<file path="src/rtl/scroll_engine.sv">
// scroll_engine: rotating display pattern with a prescaled step timer,
// direction control, parallel load and a saturating speed register.
module scroll_engine #(
    parameter int WIDTH      = 32,
    parameter int STEP       = 4,
    parameter int SPEED_W    = 8,
    parameter int SPEED_MIN  = 10,
    parameter int SPEED_MAX  = 100,
    parameter int SPEED_DEF  = 50,
    parameter int SPEED_STEP = 10,
    parameter int PRESCALE   = 50000
) (
    input  logic               clock,
    input  logic               resetn,     // synchronous, active-high despite the name
    input  logic               enable,
    input  logic               dir,
    input  logic               load,
    input  logic [WIDTH-1:0]   load_data,
    input  logic               speedup,
    input  logic               speeddown,
    output logic [WIDTH-1:0]   Q,
    output logic [SPEED_W-1:0] speed,
    output logic               step,
    output logic               running
);

    // Speed arithmetic carries one spare bit so that sums and differences
    // can be range-checked before being narrowed back to SPEED_W.
    localparam int SW   = SPEED_W + 1;
    localparam int PS_W = (PRESCALE > 1) ? $clog2(PRESCALE) : 1;

    localparam logic [SW-1:0]      LP_MIN     = SW'(SPEED_MIN);
    localparam logic [SW-1:0]      LP_MAX     = SW'(SPEED_MAX);
    localparam logic [SW-1:0]      LP_STEP    = SW'(SPEED_STEP);
    localparam logic [SPEED_W-1:0] LP_DEF     = SPEED_W'(SPEED_DEF);
    localparam logic [PS_W-1:0]    LP_PS_LAST = PS_W'(PRESCALE - 1);

    typedef enum logic {
        ST_IDLE,
        ST_RUN
    } state_t;

    state_t               r_state;
    state_t               w_state_next;
    logic [PS_W-1:0]      r_ps_cnt;
    logic [SW-1:0]        r_step_cnt;
    logic [WIDTH-1:0]     r_q;
    logic [SPEED_W-1:0]   r_speed;
    logic                 r_step;
    logic                 r_running;

    logic                 w_tick;
    logic [SW-1:0]        w_interval_m1;
    logic                 w_due;
    logic                 w_rotate;
    logic                 w_counting;
    logic [WIDTH-1:0]     w_rotated;
    logic [SW-1:0]        w_speed_sum;
    logic [SW-1:0]        w_speed_diff;
    logic [SPEED_W-1:0]   w_speed_next;

    // State register.
    always_ff @(posedge clock) begin
        // NOTE: sequential state uses non-blocking assignments so every flop
        // samples pre-edge values regardless of block ordering.
        if (resetn) r_state <= ST_IDLE;
        else        r_state <= w_state_next;
    end

    // Next-state logic: RUN follows enable.
    always_comb begin
        // NOTE: default assigned first so no path through this block leaves
        // the output unassigned, which would infer a latch.
        w_state_next = r_state;
        case (r_state)
            ST_IDLE: if (enable)  w_state_next = ST_RUN;
            ST_RUN:  if (!enable) w_state_next = ST_IDLE;
            default:              w_state_next = ST_IDLE;
        endcase
    end

    // Timer decode: a tick ends each prescale period, a step is due once the
    // tick count reaches the current interval (>= so a faster speed never
    // lets the count run past the threshold).
    assign w_tick        = (r_state == ST_RUN) && (r_ps_cnt == LP_PS_LAST);
    assign w_interval_m1 = LP_MAX - {1'b0, r_speed};
    assign w_due         = w_tick && (r_step_cnt >= w_interval_m1);
    assign w_rotate      = w_due && !load;   // a load swallows a due step
    // Counters only advance while RUN persists; IDLE, leaving RUN and load
    // all force them back to zero so the next run restarts from a clean count.
    assign w_counting    = (r_state == ST_RUN) && (w_state_next == ST_RUN) && !load;
    assign w_rotated     = dir ? {r_q[STEP-1:0], r_q[WIDTH-1:STEP]}
                               : {r_q[WIDTH-STEP-1:0], r_q[WIDTH-1:WIDTH-STEP]};

    // Prescale and step counters.
    always_ff @(posedge clock) begin
        if (resetn || !w_counting) begin
            r_ps_cnt   <= '0;
            r_step_cnt <= '0;
        end else if (w_tick) begin
            r_ps_cnt   <= '0;
            r_step_cnt <= w_due ? '0 : r_step_cnt + SW'(1);
        end else begin
            r_ps_cnt   <= r_ps_cnt + PS_W'(1);
        end
    end

    // Pattern register and step pulse; load outranks rotation.
    always_ff @(posedge clock) begin
        if (resetn) begin
            r_q    <= '0;
            r_step <= 1'b0;
        end else begin
            r_step <= w_rotate;
            if (load)          r_q <= load_data;
            else if (w_rotate) r_q <= w_rotated;
        end
    end

    // Saturating speed update; a wrapped difference shows up in the spare
    // top bit, which catches underflow before the minimum clamp.
    assign w_speed_sum  = {1'b0, r_speed} + LP_STEP;
    assign w_speed_diff = {1'b0, r_speed} - LP_STEP;

    always_comb begin
        w_speed_next = r_speed;
        if (speedup && !speeddown) begin
            w_speed_next = (w_speed_sum > LP_MAX) ? LP_MAX[SPEED_W-1:0]
                                                  : w_speed_sum[SPEED_W-1:0];
        end else if (speeddown && !speedup) begin
            w_speed_next = (w_speed_diff[SW-1] || (w_speed_diff < LP_MIN))
                         ? LP_MIN[SPEED_W-1:0] : w_speed_diff[SPEED_W-1:0];
        end
    end

    // Speed and running registers.
    always_ff @(posedge clock) begin
        if (resetn) begin
            r_speed   <= LP_DEF;
            r_running <= 1'b0;
        end else begin
            r_speed   <= w_speed_next;
            r_running <= (w_state_next == ST_RUN);
        end
    end

    assign Q       = r_q;
    assign speed   = r_speed;
    assign step    = r_step;
    assign running = r_running;

endmodule

</file>
<file path="config.mk">
export PLATFORM = asap7
export DESIGN_NAME = scroll_engine
export DESIGN_NICKNAME = d
export VERILOG_FILES = /design/src/rtl/scroll_engine.sv
export SDC_FILE = /design/constraint.sdc
export NUM_CORES = 1
export LEC_CHECK = 0
export BUFFER_PORTS_ARGS = -buffer_cell BUFx2_ASAP7_75t_R
export CORE_ASPECT_RATIO = 1.4
export CORE_UTILIZATION = 62
export CORNER = WC
export CTS_CLUSTER_DIAMETER = 30
export DETAILED_ROUTE_END_ITERATION = 10
export PLACE_DENSITY_LB_ADDON = 0.2
export SYNTH_ARGS = -nofsm -noshare
export SYNTH_HDL_FRONTEND = slang
export SYNTH_SLANG_ARGS = --single-unit
</file>
<file path="constraint.sdc">
# times in ps, capacitances in fF
create_clock -name clock -period 1560 [get_ports clock]
set_input_delay 78 -clock clock [delete_from_list [all_inputs] [get_ports clock]]
set_output_delay 78 -clock clock [all_outputs]
set_load 0.5 [all_outputs]
</file>
Word level (Yosys, flattened, before mapping)
Index checks and enable logic that the tools add are counted.
{ "word_totals": {"regBits": 67, "in_bits": 39, "out_inout_bits": 42, "wordCells": 40} }
{ "classes": {"add_sub_neg": 5, "n_lt_le_gt_ge": 3, "eq_ne": 1, "n_mux": 9, "n_reduce_logical": 16} }
{ "ops": {"columns": ["operator", "count"], "rows": [
  ["$mux 32", 3],
  ["$mux 8", 4],
  ["$add 16x1->16 const B", 1],
  ["$eq 16x16->1 const B", 1],
  ["$add 8x4->9 const B", 1],
  ["$add 9x1->9 const B", 1],
  ["$ge 9x9->1", 1],
  ["$gt 9x7->1 const B", 1],
  ["$lt 9x4->1 const B", 1],
  ["$mux 9", 1],
  ["$sub 7x8->9 const A", 1],
  ["$sub 8x4->9 const B", 1],
  ["$logic_and 1x1->1", 7],
  ["$logic_not 1->1", 4],
  ["$reduce_bool 2->1", 2],
  ["$logic_or 1x1->1", 2],
  ["$reduce_or 2->1", 1],
  ["$mux 1", 1]
]} }

Logic depth before layout (Yosys ltp)
Gate-level depths: netlist of run 1.
{ "depth": {"ltp_word": 6, "depth_mapped": 9, "ltp_nobuf": 6} }

Least setup slack after synthesis of run 1
No wires, ideal clock.
{ "synth_timing": {"kind": "register to register", "start": "register r_ps_cnt[0]", "end": "register r_step_cnt[7]", "setup_ps": 29.6, "arrival_time_ps": 479.6, "required_time_ps": 1530.4, "slack_ps": 1050.9, "path_stages_with_launch": 7, "n_path_buf": 0, "period_less_slack_ps": 509.1, "cell_sequence": "DFFHQNx1 OR4x1 OR5x1 OR4x1 OR4x1 XOR2x2 AND3x1"} }
{ "synth_between": {"elab_chain_cells": 4} }
{ "synth_rtl": {"columns": ["element", "line_no", "source"], "rows": [
  ["from (decl)", "45", "logic [PS_W-1:0] r_ps_cnt;"],
  ["from (signal assigned)", "104", "r_ps_cnt <= r_ps_cnt + PS_W'(1);"],
  ["$eq 16x16->1 (*)", "85", "assign w_tick = (r_state == ST_RUN) && (r_ps_cnt == LP_PS_LAST);"],
  ["$logic_and 1x1->1 (*)", "85", null],
  ["$logic_and 1x1->1", "87", "assign w_due = w_tick && (r_step_cnt >= w_interval_m1);"],
  ["$mux 9", "102", "r_step_cnt <= w_due ? '0 : r_step_cnt + SW'(1);"],
  ["to (signal assigned)", "102", null],
  ["to (decl)", "46", "logic [SW-1:0] r_step_cnt;"]
]} }
Mark *: on every way between the ends. The rest lies on a longest branch, timed or not.
A chain may end at the register's enable or synchronous reset.

Worst setup path after layout of run 1
{ "layout_timing": {"start": "register r_speed[3], in the netlist speed[3]", "end": "register r_q[14], in the netlist Q[14]"} }
{ "layout_between": {"elab_chain_cells": 5} }
{ "layout_rtl": {"columns": ["element", "line_no", "source"], "rows": [
  ["from (decl)", "48", "logic [SPEED_W-1:0] r_speed;"],
  ["from (signal assigned)", "142", "r_speed <= w_speed_next;"],
  ["$sub 7x8->9", "86", "assign w_interval_m1 = LP_MAX - {1'b0, r_speed};"],
  ["$ge 9x9->1", "87", null],
  ["$logic_and 1x1->1", "87", null],
  ["$logic_and 1x1->1", "88", "assign w_rotate = w_due && !load;"],
  ["$reduce_bool 2->1 (no line)", null, null],
  ["to (signal assigned)", "115", "if (load) r_q <= load_data;"],
  ["to (signal assigned)", "116", "else if (w_rotate) r_q <= w_rotated;"],
  ["to (decl)", "47", "logic [WIDTH-1:0] r_q;"]
]} }
Every way passes these cells.

==> results_tabular.tex, run 1 <==
\begin{tabular}{lr}
\hline
Metric & Value \\
\hline
\multicolumn{2}{l}{\textbf{Global route}} \\
M4 Usage GRT & 0.0229 \\
Pin count of the biggest net entering global routing & 35 \\
Final global-route overflow total & 0 \\
Global-route wire length before repair & 2000 µm \\
M2 routing resource usage after global routing & 0.221 \\
Most Used Layer, Global Route & M3 \\
Routing usage on M3 & 0.225 \\
Vias in the first global route & 4,334 \\
Global router's overall resource usage & 0.106 \\
\multicolumn{2}{l}{\textbf{Clock tree}} \\
\# resized after CTS & 0 \\
Clock Pin Slew Worst Setup and Hold Paths & 34 ps \\
CTS tree & built \\
Maximum root-to-sink buffer count & 2 \\
Number of buffers added for setup after CTS & 0 \\
Number of sinks driven by the clock tree & 66 \\
Total of hold buffers inserted after clock tree synthesis & 0 \\
Source-to-sink clock delay at the later pin of the worst-skew pair & 93 ps \\
Root Driver & BUFx4\_ASAP7\_75t\_R \\
CTS H-tree depth & 3 \\
TritonCTS buffer count & 9 \\
\multicolumn{2}{l}{\textbf{Timing}} \\
RSZ-0062 raised after global routing & no \\
Final count of pins violating max slew & 0 \\
Final period utilization & 0.447 \\
Final hold violation count & 0 \\
Sum of negative setup slack & 0 ps \\
Highest attainable clock frequency & 1.43 GHz \\
Clock Skew & 6.91 ps \\
Relative slew margins & 0.198 \\
Transition time at the pin with the least slew margin & 257 ps \\
Final setup violating endpoints & 0 \\
Minimum period implied by the final worst setup slack & 697 ps \\
\multicolumn{2}{l}{\textbf{Logic synthesis}} \\
Average size of a mapped cell & 0.134 µm² \\
Proportion of synthesized chip area in sequential cells & 0.311 \\
Ys Warns & 1 \\
Post-synth cell types & 33 \\
Cell area after technology mapping & 62.0 µm² \\
Synthesis-stage register bit count & 66 \\
Net count after synthesis & 500 \\
Number of instances in the synthesized netlist & 461 \\
\multicolumn{2}{l}{\textbf{Finish}} \\
Share of layout cells above drive strength 1 & 0.360 \\
Fin cells & 605 \\
Synth-to-Final Area Change & 11.8\% \\
Post-layout nets & 553 \\
Highest-count cells in the layout ignoring fill and taps & BUFx2\_ASAP7\_75t\_R (82), DFFHQNx1\_ASAP7\_75t\_R (66), NAND2x1\_ASAP7\_75t\_R (55), INVx1\_ASAP7\_75t\_R (48), OA211x2\_ASAP7\_75t\_R (36) \\
\# fillers & 530 \\
Layout Cell Area excl Fill & 69.3 µm² \\
Most common cell after layout, fill and taps aside & BUFx2\_ASAP7\_75t\_R \\
Antenna diodes & 0 \\
\multicolumn{2}{l}{\textbf{Job}} \\
Max-cap violations & 0 \\
\multicolumn{2}{l}{\textbf{Floorplanning}} \\
Overall die area & 144 µm² \\
Y dimension of the die & 13.8 µm \\
Horizontal extent of the die & 10.4 µm \\
Io pins & 81 \\
Number of core rows & 43 \\
Placeable Area & 97.2 µm² \\
Initial standard-cell utilization of the core & 0.638 \\
\multicolumn{2}{l}{\textbf{Placed design}} \\
Number of buffers added on ports & 79 \\
Placer Congestion & 0.526 \\
Inst Count DP & 589 \\
Area after DPL & 67.1 µm² \\
Post-DP HPWL & 897 µm \\
\multicolumn{2}{l}{\textbf{Drt}} \\
Wire length reported by the detailed router & 1260 µm \\
Residual antenna-violating net count after detailed routing & 0 \\
Average detailed-routed wire length per instance & 2.08 µm \\
Routed via count divided by cell count & 7.55 \\
Overall via count from detail\_route & 4,569 \\
Number of DRC violations after detailed routing & 0 \\
Initial DRC count & 129 \\
First drt pass iteration count & 4 \\
\multicolumn{2}{l}{\textbf{Status}} \\
Run status & complete, no violations \\
\multicolumn{2}{l}{\textbf{Critical path}} \\
Critical Path Source Type & flop \\
Worst setup EP type & flop \\
Delay of the slowest critical-path stage & 159 ps \\
Slowest cell on the critical path & AO21x2\_ASAP7\_75t\_R \\
Cell Chain, Critical Path & OA211x2 -> NOR2x1 -> AO221x1 -> OA31x2 -> AO21x2 -> AOI221x1 \\
Critical path type & flop to flop \\
Data arrival at the endpoint of the critical path & 776 ps \\
Required time reported for the critical path endpoint & 1639 ps \\
Maximum fanout along the worst path & 33 \\
\multicolumn{2}{l}{\textbf{Pwr}} \\
Pleak & 0.770 µW \\
Max VDD drop & 0.000627 V \\
Cell Pwr Density & 1410 nW/µm² \\
\multicolumn{2}{l}{\textbf{Min path}} \\
Path type of the worst min-delay path & input port to flop \\
\hline
\end{tabular}
[layout make-up]
cell class	count	area [µm²]	share of cell area
timing repair buffer	83	6.07	0.0876
clock buffer	13	1.88	0.0272
tie	1	0.0437	0.000631
clock inverter	3	0.292	0.00421
tap	86	2.51	0.0362
sequential	66	19.2	0.278
multi-input combinational	305	37.1	0.536
inverter	48	2.10	0.0303
[worst paths after layout]
check | start | to | slack (ps) | depth (start not counted)
worst max register to register | speed[3] | Q[14] | 863 | 6
worst max-delay path | speed[3] | Q[14] | 863 | 6
worst min register to register | Q[18] | Q[18] | 101 | 1
worst min-delay path | enable | running | 16 | 2
[cells by family (layout without fill, tap and decap cells)]
| group | after synthesis | count (layout) | share of synthesized area |
|---|---|---|---|
| simple gates | 147 | 147 | 0.213 |
| xor+xnor | 13 | 13 | 0.0336 |
| compound gates | 144 | 144 | 0.350 |
| other cells | 1 | 1 | 0.000706 |
| flops | 66 | 66 | 0.311 |
| fa+ha+maj | 1 | 1 | 0.00212 |
| buf+inv | 89 | 147 | 0.0894 |
[synthesized netlist by cell type]
cell                  instances  share of area
BUFx3_ASAP7_75t_R             6         0.0085
MAJx2_ASAP7_75t_R             1         0.0021
OR5x1_ASAP7_75t_R             4         0.0075
OAI21x1_ASAP7_75t_R           8          0.015
OR4x1_ASAP7_75t_R             8          0.013
AO32x1_ASAP7_75t_R            1         0.0019
NOR3x1_ASAP7_75t_R            1         0.0026
OA22x2_ASAP7_75t_R            1         0.0024
OA31x2_ASAP7_75t_R            2         0.0071
AND3x1_ASAP7_75t_R           27          0.038
OR2x2_ASAP7_75t_R            12          0.017
NOR2x1_ASAP7_75t_R            8          0.011
AND2x2_ASAP7_75t_R           13          0.018
OA211x2_ASAP7_75t_R          36          0.068
NAND2x1_ASAP7_75t_R          55          0.078
OR3x1_ASAP7_75t_R            16          0.023
XOR2x2_ASAP7_75t_R            7          0.018
INVx1_ASAP7_75t_R            48          0.034
AO221x1_ASAP7_75t_R           6          0.014
AOI211x1_ASAP7_75t_R         32          0.090
TIELOx1_ASAP7_75t_R           1        0.00071
BUFx6f_ASAP7_75t_R            5          0.012
AO211x2_ASAP7_75t_R           1         0.0038
DFFHQNx1_ASAP7_75t_R         66           0.31
XNOR2x2_ASAP7_75t_R           6          0.016
AO21x2_ASAP7_75t_R            1         0.0016
AOI221x1_ASAP7_75t_R         32           0.11
AOI21x1_ASAP7_75t_R           2         0.0038
OA21x2_ASAP7_75t_R            6         0.0099
BUFx2_ASAP7_75t_R            30          0.035
AO31x2_ASAP7_75t_R            2         0.0075
AND4x1_ASAP7_75t_R            3         0.0049
AO21x1_ASAP7_75t_R           14          0.020
[per-stage QoR]
stage	power, µW	hold slack, ps	worst slack, ps	utilization
4_1_cts	98.1	14.0	863	0.713
6_report	98.0	15.7	863	0.713
3_5_place_dp	64.9	99.0	873	0.690
5_1_grt	100	10.7	842	0.713
3_3_place_gp	64.7	98.9	876	0.690
2_1_floorplan	60.8	90.5	1051	-
[worst max-delay path: cells and delay by family (launching register included)]
kind	cells	cell delay, ps
AO/OA/AOI/OAI	5	521
flip-flops	1	129
AND/OR/NAND/NOR	1	26
[layer usage]
layer  vias up  wire length [µm]
M5           0                67
M7           -                 0
M1        1776                 -
M2        2497               424
M6           0                 0
M3         230               670
M4          66                93
[power breakdown]
part	switching (µW)	total, µW	internal, µW
registers	2.59	44.3	41.5
clock network	15.4	34.6	19.2
logic	9.62	19.2	9.00
total	27.6	98.0	69.6
[state kept, by name, indices dropped and copies added (netlist names)]
| name | count |
|---|---|
| r_ps_cnt | 16 |
| running | 1 |
| speed | 7 |
| Q | 32 |
| step | 1 |
| r_step_cnt | 9 |
(Power assumes the default switching activity.)
==> run 2: changes to the inputs <==
--- a/config.mk
+++ b/config.mk
@@ -7,7 +7,7 @@
 export LEC_CHECK = 0
 export BUFFER_PORTS_ARGS = -buffer_cell BUFx2_ASAP7_75t_R
 export CORE_ASPECT_RATIO = 1.4
-export CORE_UTILIZATION = 62
+export CORE_UTILIZATION = 52
 export CORNER = WC
 export CTS_CLUSTER_DIAMETER = 30
 export DETAILED_ROUTE_END_ITERATION = 10
==> constraint.sdc (replaced) <==
# times in ps, capacitances in fF
create_clock -name clock -period 640 [get_ports clock]
set_input_delay 32 -clock clock [delete_from_list [all_inputs] [get_ports clock]]
set_output_delay 32 -clock clock [all_outputs]
set_load 0.5 [all_outputs]
==> run 2 against run 1 <==
Non-clock buffer count grew 42; cell count grew 8.3%; utilization shrank 8.5 points; clock power grew to 2.9 times the previous value; routed wire length grew 7.3%; first-iteration DRC count grew 3.1%; hold slack lost 6.9 ps; power grew to 2.6 times the previous value; sequential cell count is the same; critical path type unchanged; largest power group unchanged.
==> results_tabular.tex, run 2 (same netlist as run 1, synthesis figures left out) <==
\begin{tabular}{lr}
\hline
Metric & Value \\
\hline
\multicolumn{2}{l}{\textbf{Critical path}} \\
Critical path type & flop to flop \\
Critical Path Source Type & flop \\
Required time reported for the critical path endpoint & 720 ps \\
Maximum fanout along the worst path & 32 \\
Number of buffer and inverter stages on the critical path & 1 \\
Slowest cell on the critical path & DFFHQNx1\_ASAP7\_75t\_R \\
Cell Chain, Critical Path & OR4x1 -> OR5x1 -> OR2x2 -> OA31x2 -> BUFx2 -> AOI211x1 -> AOI221x1 \\
Cell family with the largest share of critical-path delay & simple AND/OR/NAND/NOR gates \\
Delay of the slowest critical-path stage & 111 ps \\
Data arrival at the endpoint of the critical path & 651 ps \\
Worst setup EP type & flop \\
\multicolumn{2}{l}{\textbf{Clock tree}} \\
Root Driver & BUFx4\_ASAP7\_75t\_R \\
Source-to-sink clock delay at the later pin of the worst-skew pair & 92 ps \\
Number of sinks driven by the clock tree & 66 \\
Number of buffers added for setup after CTS & 0 \\
CTS H-tree depth & 3 \\
Maximum root-to-sink buffer count & 2 \\
TritonCTS buffer count & 9 \\
CTS tree & built \\
Clock Pin Slew Worst Setup and Hold Paths & 35 ps \\
\multicolumn{2}{l}{\textbf{Global route}} \\
Vias in the first global route & 4,587 \\
Global router's overall resource usage & 0.0992 \\
Pin count of the biggest net entering global routing & 60 \\
Final global-route overflow total & 0 \\
Global-route wire length before repair & 2180 µm \\
\multicolumn{2}{l}{\textbf{Finish}} \\
\# fillers & 638 \\
Post-layout nets & 595 \\
Total area of sequential cells & 19.2 µm² \\
Most common cell after layout, fill and taps aside & BUFx2\_ASAP7\_75t\_R \\
Area of the multi-input gates & 37.1 µm² \\
Antenna diodes & 0 \\
Number of flip-flops in the largest register & 32 \\
Highest-count cells in the layout ignoring fill and taps & BUFx2\_ASAP7\_75t\_R (122), DFFHQNx1\_ASAP7\_75t\_R (66), NAND2x1\_ASAP7\_75t\_R (55), INVx1\_ASAP7\_75t\_R (48), OA211x2\_ASAP7\_75t\_R (36) \\
Synth-to-Final Area Change & 18.0\% \\
Fin cells & 655 \\
Share of layout cells above drive strength 1 & 0.408 \\
\multicolumn{2}{l}{\textbf{Drt}} \\
Overall via count from detail\_route & 4,759 \\
Routed via count divided by cell count & 7.27 \\
Wire length reported by the detailed router & 1350 µm \\
Average detailed-routed wire length per instance & 2.06 µm \\
Initial DRC count & 133 \\
First drt pass iteration count & 2 \\
Residual antenna-violating net count after detailed routing & 0 \\
Number of DRC violations after detailed routing & 0 \\
\multicolumn{2}{l}{\textbf{Timing}} \\
RSZ-0062 raised after global routing & no \\
Final setup violating endpoints & 0 \\
Transition time at the pin with the least slew margin & 266 ps \\
Final hold violation count & 0 \\
Final setup slack of the worst path & 69.5 ps \\
Relative slew margins & 0.168 \\
Minimum period implied by the final worst setup slack & 570 ps \\
Highest attainable clock frequency & 1.75 GHz \\
Clock Skew & 6.57 ps \\
Sum of negative setup slack & 0 ps \\
Final period utilization & 0.891 \\
Final count of pins violating max slew & 0 \\
\multicolumn{2}{l}{\textbf{Placed design}} \\
Inst Count DP & 605 \\
Post-DP HPWL & 961 µm \\
Number of buffers added on ports & 79 \\
DP Worst Slack & 76.9 ps \\
Placer Congestion & 0.554 \\
\multicolumn{2}{l}{\textbf{Job}} \\
Max-cap violations & 0 \\
\multicolumn{2}{l}{\textbf{Floorplanning}} \\
Initial standard-cell utilization of the core & 0.532 \\
Placeable Area & 116 µm² \\
Overall die area & 167 µm² \\
Io pins & 81 \\
Number of core rows & 47 \\
Y dimension of the die & 14.9 µm \\
Horizontal extent of the die & 11.2 µm \\
\multicolumn{2}{l}{\textbf{Pwr}} \\
Cell Pwr Density & 3530 nW/µm² \\
Pleak & 0.825 µW \\
Max VDD drop & 0.00167 V \\
\multicolumn{2}{l}{\textbf{Min path}} \\
Path type of the worst min-delay path & input port to flop \\
\multicolumn{2}{l}{\textbf{Status}} \\
Run status & complete, no violations \\
\hline
\end{tabular}
-- run 2: worst paths after layout --
| check | start | end | slack [ps] | cells past startpoint |
|---|---|---|---|---|
| worst min-delay path | speedup | speed[6] | 9 | 3 |
| worst max register to register | r_ps_cnt[0] | Q[1] | 70 | 7 |
| worst max-delay path | r_ps_cnt[0] | Q[1] | 70 | 7 |
| worst min register to register | Q[27] | Q[27] | 101 | 1 |
-- run 2: layout make-up --
class / instances / share of cell area
Multi-Input combinational cell: 305 / 0.508
Sequential cell: 66 / 0.263
Timing Repair Buffer: 125 / 0.126
Tap cell: 94 / 0.0375
Clock buffer: 14 / 0.0337
Inverter: 48 / 0.0287
Clock inverter: 2 / 0.00259
Tie cell: 1 / 0.000598
-- run 2: worst reg2reg max path, delay by kind of cell (launching register included) --
family	cells	stage delay [ps]
simple gates	3	213
compound gates	3	127
flops	1	111
buf+inv	1	111
-- run 2: where the power goes --
| part | leakage (µW) | internal, µW | switching (µW) |
|---|---|---|---|
| sequential | 0.177 | 101 | 5.04 |
| combinational | 0.597 | 24.9 | 26.1 |
| clock | 0.0515 | 62.4 | 37.9 |
| total | 0.825 | 188 | 69.1 |
-- run 2: timing repair --
action                    in CTS  in global routing
gates resized for setup        0                  0
hold buffers                  34                  0
hold endpoints to repair      33                  0
-- run 2: metrics by stage --
step | instance area [µm²] | utilization | hold WS [ps] | power, µW
2_1_floorplan | 62.0 | - | 44.5 | 147
3_3_place_gp | 68.0 | 0.584 | 73.5 | 158
3_5_place_dp | 68.0 | 0.584 | 75.0 | 159
4_1_cts | 73.1 | 0.628 | 4.03 | 259
5_1_grt | 73.1 | 0.628 | 3.84 | 265
6_report | 73.1 | 0.628 | 8.82 | 258
-- run 2: per-layer routing --
metal	wire length (µm)	track usage
M2	471	0.212
M3	714	0.211
M4	119	0.0271
M5	42	0.0292
M6	0	0
M7	0	0
==> run 3: changes to the inputs <==
--- a/config.mk
+++ b/config.mk
@@ -6,7 +6,6 @@
 export NUM_CORES = 1
 export LEC_CHECK = 0
 export BUFFER_PORTS_ARGS = -buffer_cell BUFx2_ASAP7_75t_R
-export CORE_ASPECT_RATIO = 1.4
 export CORE_UTILIZATION = 52
 export CORNER = WC
 export CTS_CLUSTER_DIAMETER = 30
==> constraint.sdc (replaced) <==
# times in ps, capacitances in fF
create_clock -name clock -period 640 [get_ports clock]
set_input_delay 32 -clock clock [delete_from_list [all_inputs] [get_ports clock]]
set_output_delay 32 -clock clock [all_outputs]
set_load 10 [all_outputs]
==> run 3 against run 2 <==
Sequential cell count stayed put; fmax is 3.2% lower; clock skew hardly changed; power is 4.5% higher; non-clock buffer count is 1 higher; global-route usage is 0.22 points lower; critical path type unchanged.
==> results_tabular.tex, run 3 (same netlist as run 1, synthesis figures left out) <==
\begin{tabular}{lr}
\hline
Metric & Value \\
\hline
\multicolumn{2}{l}{\textbf{Status}} \\
Run status & complete, no violations \\
\multicolumn{2}{l}{\textbf{Critical path}} \\
Critical Path Source Type & flop \\
Worst setup path endpoint & Q[15] \\
First element of the critical path & speed[1] \\
Number of cell instances on the worst register-to-register path & 7 \\
Reg-to-reg critical path startpoint & speed[1] \\
Data arrival at the endpoint of the critical path & 652 ps \\
Flop2flop setup slack & 50 ps \\
Critical path type & flop to flop \\
Worst setup EP type & flop \\
Required time reported for the critical path endpoint & 703 ps \\
Capturing point of the worst reg2reg path & Q[15] \\
Maximum fanout along the worst path & 32 \\
\multicolumn{2}{l}{\textbf{Finish}} \\
Antenna diodes & 0 \\
Number of flip-flops in the largest register & 32 \\
Post-layout nets & 596 \\
Share of layout cells above drive strength 1 & 0.409 \\
Highest-count cells in the layout ignoring fill and taps & BUFx2\_ASAP7\_75t\_R (123), DFFHQNx1\_ASAP7\_75t\_R (66), NAND2x1\_ASAP7\_75t\_R (55), INVx1\_ASAP7\_75t\_R (48), OA211x2\_ASAP7\_75t\_R (36) \\
Most common cell after layout, fill and taps aside & BUFx2\_ASAP7\_75t\_R \\
Synth-to-Final Area Change & 17.7\% \\
Utilization of the core after routing & 0.622 \\
Fin cells & 642 \\
Layout Cell Area excl Fill & 72.9 µm² \\
\multicolumn{2}{l}{\textbf{Floorplanning}} \\
Io pins & 81 \\
Number of core rows & 40 \\
Horizontal extent of the die & 12.9 µm \\
Placeable Area & 117 µm² \\
Initial standard-cell utilization of the core & 0.529 \\
Overall die area & 167 µm² \\
Y dimension of the die & 12.9 µm \\
\multicolumn{2}{l}{\textbf{Pwr}} \\
Switching power & 84.6 µW \\
Clock Power Share & 0.355 \\
Int Power & 184 µW \\
Sequential Power Share & 0.394 \\
Cell Pwr Density & 3700 nW/µm² \\
Sw frac & 0.314 \\
Combinational share of power & 0.252 \\
Max VDD drop & 0.00220 V \\
Pleak & 0.824 µW \\
\multicolumn{2}{l}{\textbf{Global route}} \\
Global-route wire length before repair & 2120 µm \\
Final global-route overflow total & 0 \\
Vias in the first global route & 4,593 \\
Global router's overall resource usage & 0.0971 \\
Pin count of the biggest net entering global routing & 58 \\
\multicolumn{2}{l}{\textbf{Timing}} \\
Transition time at the pin with the least slew margin & 272 ps \\
Final setup violating endpoints & 0 \\
Minimum period implied by the final worst setup slack & 590 ps \\
Final count of pins violating max slew & 0 \\
Clock Skew & 6.55 ps \\
RSZ-0062 raised after global routing & no \\
Highest attainable clock frequency & 1.70 GHz \\
Final hold violation count & 0 \\
Relative slew margins & 0.150 \\
Final period utilization & 0.921 \\
Sum of negative setup slack & 0 ps \\
\multicolumn{2}{l}{\textbf{Drt}} \\
Residual antenna-violating net count after detailed routing & 0 \\
First drt pass iteration count & 3 \\
Initial DRC count & 111 \\
Number of DRC violations after detailed routing & 0 \\
Overall via count from detail\_route & 4,773 \\
Average detailed-routed wire length per instance & 2.05 µm \\
Routed via count divided by cell count & 7.43 \\
Wire length reported by the detailed router & 1310 µm \\
\multicolumn{2}{l}{\textbf{Clock tree}} \\
Number of buffers added for setup after CTS & 0 \\
CTS H-tree depth & 3 \\
Root Driver & BUFx4\_ASAP7\_75t\_R \\
Maximum root-to-sink buffer count & 2 \\
Number of sinks driven by the clock tree & 66 \\
TritonCTS buffer count & 9 \\
Source-to-sink clock delay at the later pin of the worst-skew pair & 92 ps \\
\# resized after CTS & 0 \\
CTS tree & built \\
Clock Pin Slew Worst Setup and Hold Paths & 35 ps \\
\multicolumn{2}{l}{\textbf{Placed design}} \\
Placer Congestion & 0.528 \\
Number of buffers added on ports & 79 \\
Inst Count DP & 590 \\
Post-DP HPWL & 912 µm \\
Area after DPL & 67.6 µm² \\
\multicolumn{2}{l}{\textbf{Min path}} \\
Path type of the worst min-delay path & input port to flop \\
\multicolumn{2}{l}{\textbf{Job}} \\
Max-cap violations & 0 \\
\hline
\end{tabular}
[run 3: cell types whose count changed in the layout (fill, tap and decap cells not counted), sizes merged]
cell,before,now
BUF,139,140
CKINVDC,0,1
INV,50,49
[run 3: worst min path at each step]
stage | startpoint | endpoint | slack [ps] | depth (start not counted)
6_report | speedup | speed[6] | 7 | 3
5_1_grt | speedup | speed[6] | 2 | 3
4_1_cts | speedup | speed[6] | 3 | 3
3_5_place_dp | enable | running | 71 | 2
3_3_place_gp | enable | running | 71 | 2
2_1_floorplan | enable | running | 45 | 1
[run 3: metrics by stage]
stage	setup slack (ps)	hold WS [ps]	power [µW]
after CTS	59.4	3.34	271
final	50.4	6.87	270
after floorplan	113	44.5	164
after global routing	32.8	1.54	277
after global placement	74.5	70.6	174
after detailed placement	68.0	71.3	175
[run 3: power by group through the flow]
| stage | clock [µW] | combinational (µW) | sequential, µW |
|---|---|---|---|
| final | 95.7 | 67.9 | 106 |
| after global placement | 0 | 64.5 | 110 |
| after global routing | 99.7 | 70.7 | 107 |
| after CTS | 96.4 | 68.0 | 106 |
| after floorplan | 0 | 55.0 | 109 |
| after detailed placement | 0 | 64.9 | 110 |
[run 3: layout make-up]
class                   count  area (µm²)
flip-flops and latches     66        19.2
tie cells                   1      0.0437
inverters                  48        2.10
clock buffers              14        2.32
multi-input cells         305        37.1
well taps                  80        2.33
fillers                   651        44.3
repair buffers            126        9.35
clock inverters             2       0.394
[run 3: timing repair]
item | CTS | global route
hold endpoints to repair | 38 | 0
hold buffers | 36 | 0
endpoints found under the setup margin | 0 | 0
[run 3: per-layer routing]
| metal | share of wire | global-route usage | wire (µm) |
|---|---|---|---|
| M7 | 0 | 0 | 0 |
| M6 | 0 | 0 | 0 |
| M5 | 0.037 | 0.0340 | 49 |
| M4 | 0.074 | 0.0236 | 97 |
| M3 | 0.52 | 0.203 | 686 |
| M2 | 0.36 | 0.211 | 479 |
[run 3: critical path, stage by stage (launching register included)]
cell                  delay, ps
DFFHQNx1_ASAP7_75t_R        123
OA211x2_ASAP7_75t_R          82
OR2x2_ASAP7_75t_R            40
AO221x1_ASAP7_75t_R          43
OA31x2_ASAP7_75t_R           44
BUFx2_ASAP7_75t_R           126
AOI211x1_ASAP7_75t_R         57
AOI221x1_ASAP7_75t_R         34
